### src/rtl/prog_bus_arbiter_if.sv
// prog_bus_arbiter_if
//   Bundles every non-clock signal of the programming bus arbiter: the
//   programmer/CPU ownership handshake, the two requester-side memory ports
//   and the muxed memory-side port.
//
//   Handshake semantics: prg_req (or force_prg) asks for ownership. The
//   arbiter raises cpu_halt_req and waits for cpu_halted, or for a drain
//   timeout. It then raises prg_grant. Ownership returns to the CPU after
//   HOLD_CYC consecutive quiet cycles. cpu_rst pulses on hand-back if the
//   window saw a write.
//
//   Modports:
//     slave  - the arbiter's view (requests and ports in, grant/muxed bus out)
//     master - the environment's view (the mirror image)
//   Parameters: CADD_W/CDAT_W code address/word width,
//               DADD_W/DDAT_W data address/word width.
interface prog_bus_arbiter_if #(
    parameter int CADD_W = 12,
    parameter int CDAT_W = 8,
    parameter int DADD_W = 11,
    parameter int DDAT_W = 16
);
    // ownership handshake
    logic              prg_req;
    logic              force_prg;
    logic              cpu_halted;
    logic              cpu_halt_req;
    logic              cpu_rst;
    logic              prg_grant;
    logic              drain_err;
    logic              drop_flag;
    // programmer side
    logic [CADD_W-1:0] p_cadd;
    logic [CDAT_W-1:0] p_cdat;
    logic              p_cwe;
    logic [DADD_W-1:0] p_dadd;
    logic [DDAT_W-1:0] p_ddat;
    logic              p_dwe;
    logic              p_stb;
    // CPU side
    logic [CADD_W-1:0] c_cadd;
    logic [DADD_W-1:0] c_dadd;
    logic [DDAT_W-1:0] c_ddat;
    logic              c_dwe;
    logic              c_stb;
    // memory side
    logic [CADD_W-1:0] m_cadd;
    logic [CDAT_W-1:0] m_cdat;
    logic              m_cwe;
    logic [DADD_W-1:0] m_dadd;
    logic [DDAT_W-1:0] m_ddat;
    logic              m_dwe;
    logic              m_en;

    modport slave (
        input  prg_req, force_prg, cpu_halted,
        input  p_cadd, p_cdat, p_cwe, p_dadd, p_ddat, p_dwe, p_stb,
        input  c_cadd, c_dadd, c_ddat, c_dwe, c_stb,
        output cpu_halt_req, cpu_rst, prg_grant, drain_err, drop_flag,
        output m_cadd, m_cdat, m_cwe, m_dadd, m_ddat, m_dwe, m_en
    );

    modport master (
        output prg_req, force_prg, cpu_halted,
        output p_cadd, p_cdat, p_cwe, p_dadd, p_ddat, p_dwe, p_stb,
        output c_cadd, c_dadd, c_ddat, c_dwe, c_stb,
        input  cpu_halt_req, cpu_rst, prg_grant, drain_err, drop_flag,
        input  m_cadd, m_cdat, m_cwe, m_dadd, m_ddat, m_dwe, m_en
    );
endinterface

### src/rtl/prog_bus_arbiter.sv
// prog_bus_arbiter
//   Shares the code ROM and data RAM between the Nano CPU and the SPI
//   programming slave. The CPU is halted at an instruction boundary before
//   the programmer gets the buses. The buses go back to the CPU after
//   programmer silence, with a one-cycle CPU restart if anything was written.
//
//   Ports:
//     clk        system clock
//     rst        asynchronous reset, active-high
//     bus        prog_bus_arbiter_if.slave (handshake, requester ports, memory port)
//     dbg_state  current arbiter state (CPU_OWN=0, DRAIN=1, PRG_OWN=2, RELEASE=3)
//   Parameters:
//     HOLD_CYC   consecutive quiet cycles before hand-back (>=2)
//     DRAIN_MAX  cycles waited for cpu_halted before a forced grant (>=1)
//   The bus widths come from the interface instance.
module prog_bus_arbiter #(
    parameter int HOLD_CYC  = 16,
    parameter int DRAIN_MAX = 255
) (
    input  logic                 clk,
    input  logic                 rst,
    prog_bus_arbiter_if.slave    bus,
    output logic [1:0]           dbg_state
);

    localparam int IDLE_W = $clog2(HOLD_CYC);
    localparam int DRN_W  = $clog2(DRAIN_MAX + 1);
    localparam logic [IDLE_W-1:0] IDLE_LAST = IDLE_W'(HOLD_CYC - 1);
    localparam logic [DRN_W-1:0]  DRN_LAST  = DRN_W'(DRAIN_MAX - 1);

    typedef enum logic [1:0] {
        CPU_OWN = 2'd0,
        DRAIN   = 2'd1,
        PRG_OWN = 2'd2,
        RELEASE = 2'd3
    } state_t;

    state_t              state;
    logic                halt_req;
    logic                rst_pulse;
    logic                grant;
    logic                drain_err;
    logic                drop;
    logic                wr_seen;
    logic [DRN_W-1:0]    drain_cnt;
    logic [IDLE_W-1:0]   idle_cnt;

    logic prg_active;
    assign prg_active = bus.prg_req | bus.p_stb | bus.force_prg;

    always_ff @(posedge clk or posedge rst) begin
        if (rst) begin
            state     <= CPU_OWN;
            halt_req  <= 1'b0;
            rst_pulse <= 1'b0;
            grant     <= 1'b0;
            drain_err <= 1'b0;
            drop      <= 1'b0;
            wr_seen   <= 1'b0;
            drain_cnt <= '0;
            idle_cnt  <= '0;
        end else begin
            // A strobe from whichever side does not own the bus never reaches
            // memory (m_en follows the owner). Only the event is recorded here.
            if ((bus.p_stb && !grant) || (bus.c_stb && grant)) begin
                drop <= 1'b1;
            end

            case (state)
                CPU_OWN: begin
                    if (bus.prg_req || bus.force_prg) begin
                        state     <= DRAIN;
                        halt_req  <= 1'b1;
                        drain_cnt <= '0;
                    end
                end
                DRAIN: begin
                    // cpu_halted is tested first so that it wins over a
                    // simultaneous timeout and no error is flagged.
                    if (bus.cpu_halted) begin
                        state    <= PRG_OWN;
                        grant    <= 1'b1;
                        idle_cnt <= '0;
                    end else if (drain_cnt == DRN_LAST) begin
                        state     <= PRG_OWN;
                        grant     <= 1'b1;
                        idle_cnt  <= '0;
                        drain_err <= 1'b1;
                    end else if (drain_cnt != '1) begin
                        drain_cnt <= drain_cnt + DRN_W'(1);
                    end
                end
                PRG_OWN: begin
                    if (bus.p_stb && (bus.p_cwe || bus.p_dwe)) begin
                        wr_seen <= 1'b1;
                    end
                    if (prg_active) begin
                        idle_cnt <= '0;
                    end else if (idle_cnt == IDLE_LAST) begin
                        state     <= RELEASE;
                        grant     <= 1'b0;
                        halt_req  <= 1'b0;
                        rst_pulse <= wr_seen;
                    end else if (idle_cnt != '1) begin
                        idle_cnt <= idle_cnt + IDLE_W'(1);
                    end
                end
                RELEASE: begin
                    // CPU_OWN re-checks prg_req next cycle, so a programmer
                    // that is already back is not locked out.
                    rst_pulse <= 1'b0;
                    wr_seen   <= 1'b0;
                    state     <= CPU_OWN;
                end
                default: state <= CPU_OWN;
            endcase
        end
    end

    assign bus.cpu_halt_req = halt_req;
    assign bus.cpu_rst      = rst_pulse;
    assign bus.prg_grant    = grant;
    assign bus.drain_err    = drain_err;
    assign bus.drop_flag    = drop;
    assign dbg_state        = state;

    // Memory-side mux steered by the registered grant; no added latency.
    // The CPU has no code write path, so m_cdat is zero while it owns.
    assign bus.m_cadd = grant ? bus.p_cadd : bus.c_cadd;
    assign bus.m_cdat = grant ? bus.p_cdat : '0;
    assign bus.m_cwe  = grant & bus.p_cwe;
    assign bus.m_dadd = grant ? bus.p_dadd : bus.c_dadd;
    assign bus.m_ddat = grant ? bus.p_ddat : bus.c_ddat;
    assign bus.m_dwe  = grant ? bus.p_dwe  : bus.c_dwe;
    assign bus.m_en   = grant ? bus.p_stb  : bus.c_stb;

endmodule
### src/flat_wrapper.sv
// flat-port wrapper written by rule: the top's interface ports become plain ports
module prog_bus_arbiter_flat 
#(
    parameter int HOLD_CYC  = 16,
    parameter int DRAIN_MAX = 255
)
  (clk, rst, dbg_state, bus_prg_req, bus_force_prg, bus_cpu_halted, bus_p_cadd, bus_p_cdat, bus_p_cwe, bus_p_dadd, bus_p_ddat, bus_p_dwe, bus_p_stb, bus_c_cadd, bus_c_dadd, bus_c_ddat, bus_c_dwe, bus_c_stb, bus_cpu_halt_req, bus_cpu_rst, bus_prg_grant, bus_drain_err, bus_drop_flag, bus_m_cadd, bus_m_cdat, bus_m_cwe, bus_m_dadd, bus_m_ddat, bus_m_dwe, bus_m_en);
  prog_bus_arbiter_if bus_i ();
  input  logic clk;
  input  logic rst;
  output logic [1:0] dbg_state;
  input wire logic [$bits(bus_i.prg_req)-1:0] bus_prg_req;
  input wire logic [$bits(bus_i.force_prg)-1:0] bus_force_prg;
  input wire logic [$bits(bus_i.cpu_halted)-1:0] bus_cpu_halted;
  input wire logic [$bits(bus_i.p_cadd)-1:0] bus_p_cadd;
  input wire logic [$bits(bus_i.p_cdat)-1:0] bus_p_cdat;
  input wire logic [$bits(bus_i.p_cwe)-1:0] bus_p_cwe;
  input wire logic [$bits(bus_i.p_dadd)-1:0] bus_p_dadd;
  input wire logic [$bits(bus_i.p_ddat)-1:0] bus_p_ddat;
  input wire logic [$bits(bus_i.p_dwe)-1:0] bus_p_dwe;
  input wire logic [$bits(bus_i.p_stb)-1:0] bus_p_stb;
  input wire logic [$bits(bus_i.c_cadd)-1:0] bus_c_cadd;
  input wire logic [$bits(bus_i.c_dadd)-1:0] bus_c_dadd;
  input wire logic [$bits(bus_i.c_ddat)-1:0] bus_c_ddat;
  input wire logic [$bits(bus_i.c_dwe)-1:0] bus_c_dwe;
  input wire logic [$bits(bus_i.c_stb)-1:0] bus_c_stb;
  output wire logic [$bits(bus_i.cpu_halt_req)-1:0] bus_cpu_halt_req;
  output wire logic [$bits(bus_i.cpu_rst)-1:0] bus_cpu_rst;
  output wire logic [$bits(bus_i.prg_grant)-1:0] bus_prg_grant;
  output wire logic [$bits(bus_i.drain_err)-1:0] bus_drain_err;
  output wire logic [$bits(bus_i.drop_flag)-1:0] bus_drop_flag;
  output wire logic [$bits(bus_i.m_cadd)-1:0] bus_m_cadd;
  output wire logic [$bits(bus_i.m_cdat)-1:0] bus_m_cdat;
  output wire logic [$bits(bus_i.m_cwe)-1:0] bus_m_cwe;
  output wire logic [$bits(bus_i.m_dadd)-1:0] bus_m_dadd;
  output wire logic [$bits(bus_i.m_ddat)-1:0] bus_m_ddat;
  output wire logic [$bits(bus_i.m_dwe)-1:0] bus_m_dwe;
  output wire logic [$bits(bus_i.m_en)-1:0] bus_m_en;
  assign bus_i.prg_req = bus_prg_req;
  assign bus_i.force_prg = bus_force_prg;
  assign bus_i.cpu_halted = bus_cpu_halted;
  assign bus_i.p_cadd = bus_p_cadd;
  assign bus_i.p_cdat = bus_p_cdat;
  assign bus_i.p_cwe = bus_p_cwe;
  assign bus_i.p_dadd = bus_p_dadd;
  assign bus_i.p_ddat = bus_p_ddat;
  assign bus_i.p_dwe = bus_p_dwe;
  assign bus_i.p_stb = bus_p_stb;
  assign bus_i.c_cadd = bus_c_cadd;
  assign bus_i.c_dadd = bus_c_dadd;
  assign bus_i.c_ddat = bus_c_ddat;
  assign bus_i.c_dwe = bus_c_dwe;
  assign bus_i.c_stb = bus_c_stb;
  assign bus_cpu_halt_req = bus_i.cpu_halt_req;
  assign bus_cpu_rst = bus_i.cpu_rst;
  assign bus_prg_grant = bus_i.prg_grant;
  assign bus_drain_err = bus_i.drain_err;
  assign bus_drop_flag = bus_i.drop_flag;
  assign bus_m_cadd = bus_i.m_cadd;
  assign bus_m_cdat = bus_i.m_cdat;
  assign bus_m_cwe = bus_i.m_cwe;
  assign bus_m_dadd = bus_i.m_dadd;
  assign bus_m_ddat = bus_i.m_ddat;
  assign bus_m_dwe = bus_i.m_dwe;
  assign bus_m_en = bus_i.m_en;
  prog_bus_arbiter #(.HOLD_CYC(HOLD_CYC), .DRAIN_MAX(DRAIN_MAX)) u_core (.clk(clk), .rst(rst), .bus(bus_i), .dbg_state(dbg_state));
endmodule
### config.mk
export PLATFORM = ihp-sg13g2
export DESIGN_NAME = prog_bus_arbiter_flat
export DESIGN_NICKNAME = d
export VERILOG_FILES = /design/src/rtl/prog_bus_arbiter_if.sv /design/src/rtl/prog_bus_arbiter.sv /design/src/flat_wrapper.sv
export SDC_FILE = /design/constraint.sdc
export NUM_CORES = 1
export LEC_CHECK = 0
export BUFFER_PORTS_ARGS = -buffer_cell sg13g2_buf_4
export CAP_MARGIN = 20
export CORE_MARGIN = 22
export CORE_UTILIZATION = 41
export CTS_CLUSTER_SIZE = 5
export DETAILED_ROUTE_END_ITERATION = 12
export GPL_TIMING_DRIVEN = 1
export PLACE_DENSITY = 0.81
export SETUP_SLACK_MARGIN = 0.02
export SLEW_MARGIN = 15
export SYNTH_ARGS = -nofsm -noshare
export SYNTH_HDL_FRONTEND = slang
export SYNTH_SLANG_ARGS = --single-unit
### constraint.sdc
create_clock -name clk -period 1.07 [get_ports clk]
set_input_delay 0.107 -clock clk [delete_from_list [all_inputs] [get_ports clk]]
set_output_delay 0.107 -clock clk [all_outputs]
set_load 0.01 [all_outputs]
==> results.md <==
* Run status: finished, final reports clean
* Core ar. at 6550 um^2
* Nature of the critical path endpoint: flip-flop
* R2r startpoint: u_core.idle_cnt[0]
* Residual DRC count at 0
* Max Cap Viol at 0
* Fillers at 294
* Clk buf depth at 2
* Worst R2R End: u_core.idle_cnt[1]
* Final #Nets at 441
* Clock Sinks at 20
* Commonest non-fill, non-tap cells in the layout: 159 x buf_4, 43 x mux2_1, 18 x o21ai_1, 17 x dfrbpq_1
* Global-route layer with the greatest usage: Metal2
* WP data required at 1.14 ns
* Antenna violations before repair at 0
* Synth area leaders: dfrbpq_1 35%, mux2_1 28%, o21ai_1 5.8%
* First-pass GRT wire length at 15400 um
* R2r worst-path depth at 5
* Actual slew at the worst max-slew pin at 0.244 ns
* Final design utilization at 0.794
* Max-fanout violation count at 0
* Largest net degree at the start of global routing at 9
* Worst-path maximum fanout at 5
* Share of the synthesized area in the top cell type at 0.347
* Int Pwr at 1.88 mW
* Clock power share at 0.134
* WS Path Type: flip-flop to flip-flop
* Final setup viols at 0
* Final WS setup at 0.0705 ns
* Syn nets at 271
* Post-DP HPWL at 10500 um
* Design Area, Final at 5210 um^2
* GR Util Metal4 at 0
* Rows at 21
* Fin Setup TNS at 0 ns
* Sw Pwr at 678 uW
* Min Tclk post-route at 0.999 ns
* Combinational cell fraction of total power at 0.371
* Arrival @ worst endpoint at 1.07 ns
* Number of global-route vias before repair at 1693
* Power Density at 492 nW/um^2
* Tcrit/Tclk final at 0.934
* Dpl cells at 334
* Gpl congestion at 0.683
* YS warnings at 1
* Lkg Pwr at 138 nW
* Most common cell after layout, fill and taps aside: buf_4
* Share of layout cells above drive strength 1 at 0.519
* CTS tree: built
* Syn_area_per_cell at 16.2 um^2
* Metal2 usage at 0.234
* TritonCTS Buffers at 5
* Max VDD drop at 7.43 mV
* Worst Hold Class: input port to flip-flop
* # diodes at 0
* Die width at 127 um
* Power share of the sequential group at 0.495
* Cell count after synthesis at 175
* CTS root buf: buf_4
* Synth unique cells at 30
* Synth area leader: dfrbpq_1
* Dpl ws at 0.0786 ns
* Metal3 GRT Util at 0.145
* Vias per inst at 5.44
* Final Skew at 0.00840 ns
* Total Routing Usage GR at 0.0920
* Detail Route Antenna Nets at 0
* H-tree levels at 2
* Hold Path End: u_core.wr_seen
* DR pass1 iterations at 4
* Port bufs at 152
* GR Overflow Total at 0
* Overall Power at 2.56 mW
* Wire per inst at 33.7 um
* Iteration-0 DRC Markers at 98
* Yosys reg bits at 20
* Die height at 127 um
* Worst relative slew slack at 0.903
* Fin. Hold Viols at 0
* I/O Pins at 153
* Initial Util at 0.431
* Fin cells at 343
* Hold WS at 0.157 ns
* Tap cells at 0
* Switching share of power at 0.265
* Flop2flop setup slack at 0.07 ns
* Area of placed instances at 5070 um^2
* CTS Hold Bufs at 0
* Clock transition at path regs at 0.04 ns
* Max-slew violation count at 0
* Main flop type after synthesis: dfrbpq_1
* Die Area at 16100 um^2
* Startpoint types: flip-flop
* Post-Syn Area at 2830 um^2
* Worst-Skew Late Latency at 0.19 ns
* Hold path depth at 3
* RSZ-0062 raised after global routing: yes
* Hold path startpoint: bus_p_dwe
* Total wire length at 11500 um
* Vias at 1867
* Area Growth Syn to Fin at 84.1%
* FMAX at 1.00 GHz
* Post-synthesis sequential area ratio at 0.347
cell type report:
cell class | instances | area (um^2) | share of cell area
clock buffer | 5 | 72.6 | 0.0139
inverter | 8 | 43.5 | 0.00837
multi-input combinational | 139 | 1690 | 0.325
sequential | 20 | 985 | 0.189
timing repair buffer | 171 | 2410 | 0.464
cells in the mapped netlist, types with 2 or more instances:
| cell type | count |
|---|---|
| a21oi_1 | 13 |
| and2_1 | 13 |
| and3_1 | 2 |
| o21ai_1 | 18 |
| a21oi_2 | 2 |
| buf_1 | 6 |
| or2_1 | 3 |
| mux2_1 | 43 |
| nor3_1 | 2 |
| nor2_1 | 8 |
| nand2b_1 | 3 |
| nand3_1 | 5 |
| inv_1 | 8 |
| nand2_1 | 11 |
| nor2b_1 | 3 |
| nand4_1 | 2 |
| dfrbpq_1 | 20 |
state kept, by name, summed over array words and instances (netlist names):
register / flops
u_core.drain_cnt: 8
u_core.idle_cnt: 4
u_core.dbg_state: 2
u_core.bus.cpu_halt_req: 1
u_core.bus.cpu_rst: 1
u_core.bus.drain_err: 1
u_core.bus.drop_flag: 1
u_core.bus.prg_grant: 1
u_core.wr_seen: 1
critical path, stage by stage (launching register included):
cell and delay [ns]:
dfrbpq_1 0.23, and3_1 0.18, and3_1 0.18, o21ai_1 0.13, buf_1 0.10, a21oi_1 0.06
metal layers:
metal,share of wire,vias up,routed length [um]
Metal5,0,-,0
Metal4,0.0064,0,74
Metal3,0.45,15,5200
Metal2,0.54,886,6270
Metal1,-,966,-
power groups by stage:
stage	registers [mW]	logic (mW)	clock network, mW
2_1_floorplan	1.26	0.527	0
6_report	1.27	0.951	0.342
3_5_place_dp	1.28	0.913	0
4_1_cts	1.27	0.921	0.344
5_1_grt	1.28	1.03	0.374
3_3_place_gp	1.27	0.900	0
how the worst max path moves through the flow:
stage	end	startpoint	slack (ns)
floorplan	u_core.idle_cnt[3]	u_core.dbg_state[1]	0.05
global placement	u_core.idle_cnt[2]	u_core.drain_cnt[6]	0.09
detailed placement	u_core.idle_cnt[2]	u_core.drain_cnt[6]	0.08
CTS	bus_m_cadd[8]	u_core.bus.prg_grant	0.03
global route	u_core.drain_cnt[6]	u_core.drain_cnt[1]	-0.02
finish	u_core.idle_cnt[1]	u_core.idle_cnt[0]	0.07
logic make-up after synthesis:
family / share of synthesized area
muxes: 0.283
AOI/OAI and AO/OA: 0.123
buffers and inverters: 0.0552
and+or+nand+nor: 0.192
DFF: 0.347
what timing repair did:
action	in CTS	in global routing
pin swaps	0	5
gates resized for setup	2	4
setup endpoints to repair	9	37
setup buffers	0	4
(Power assumes the default switching activity.)
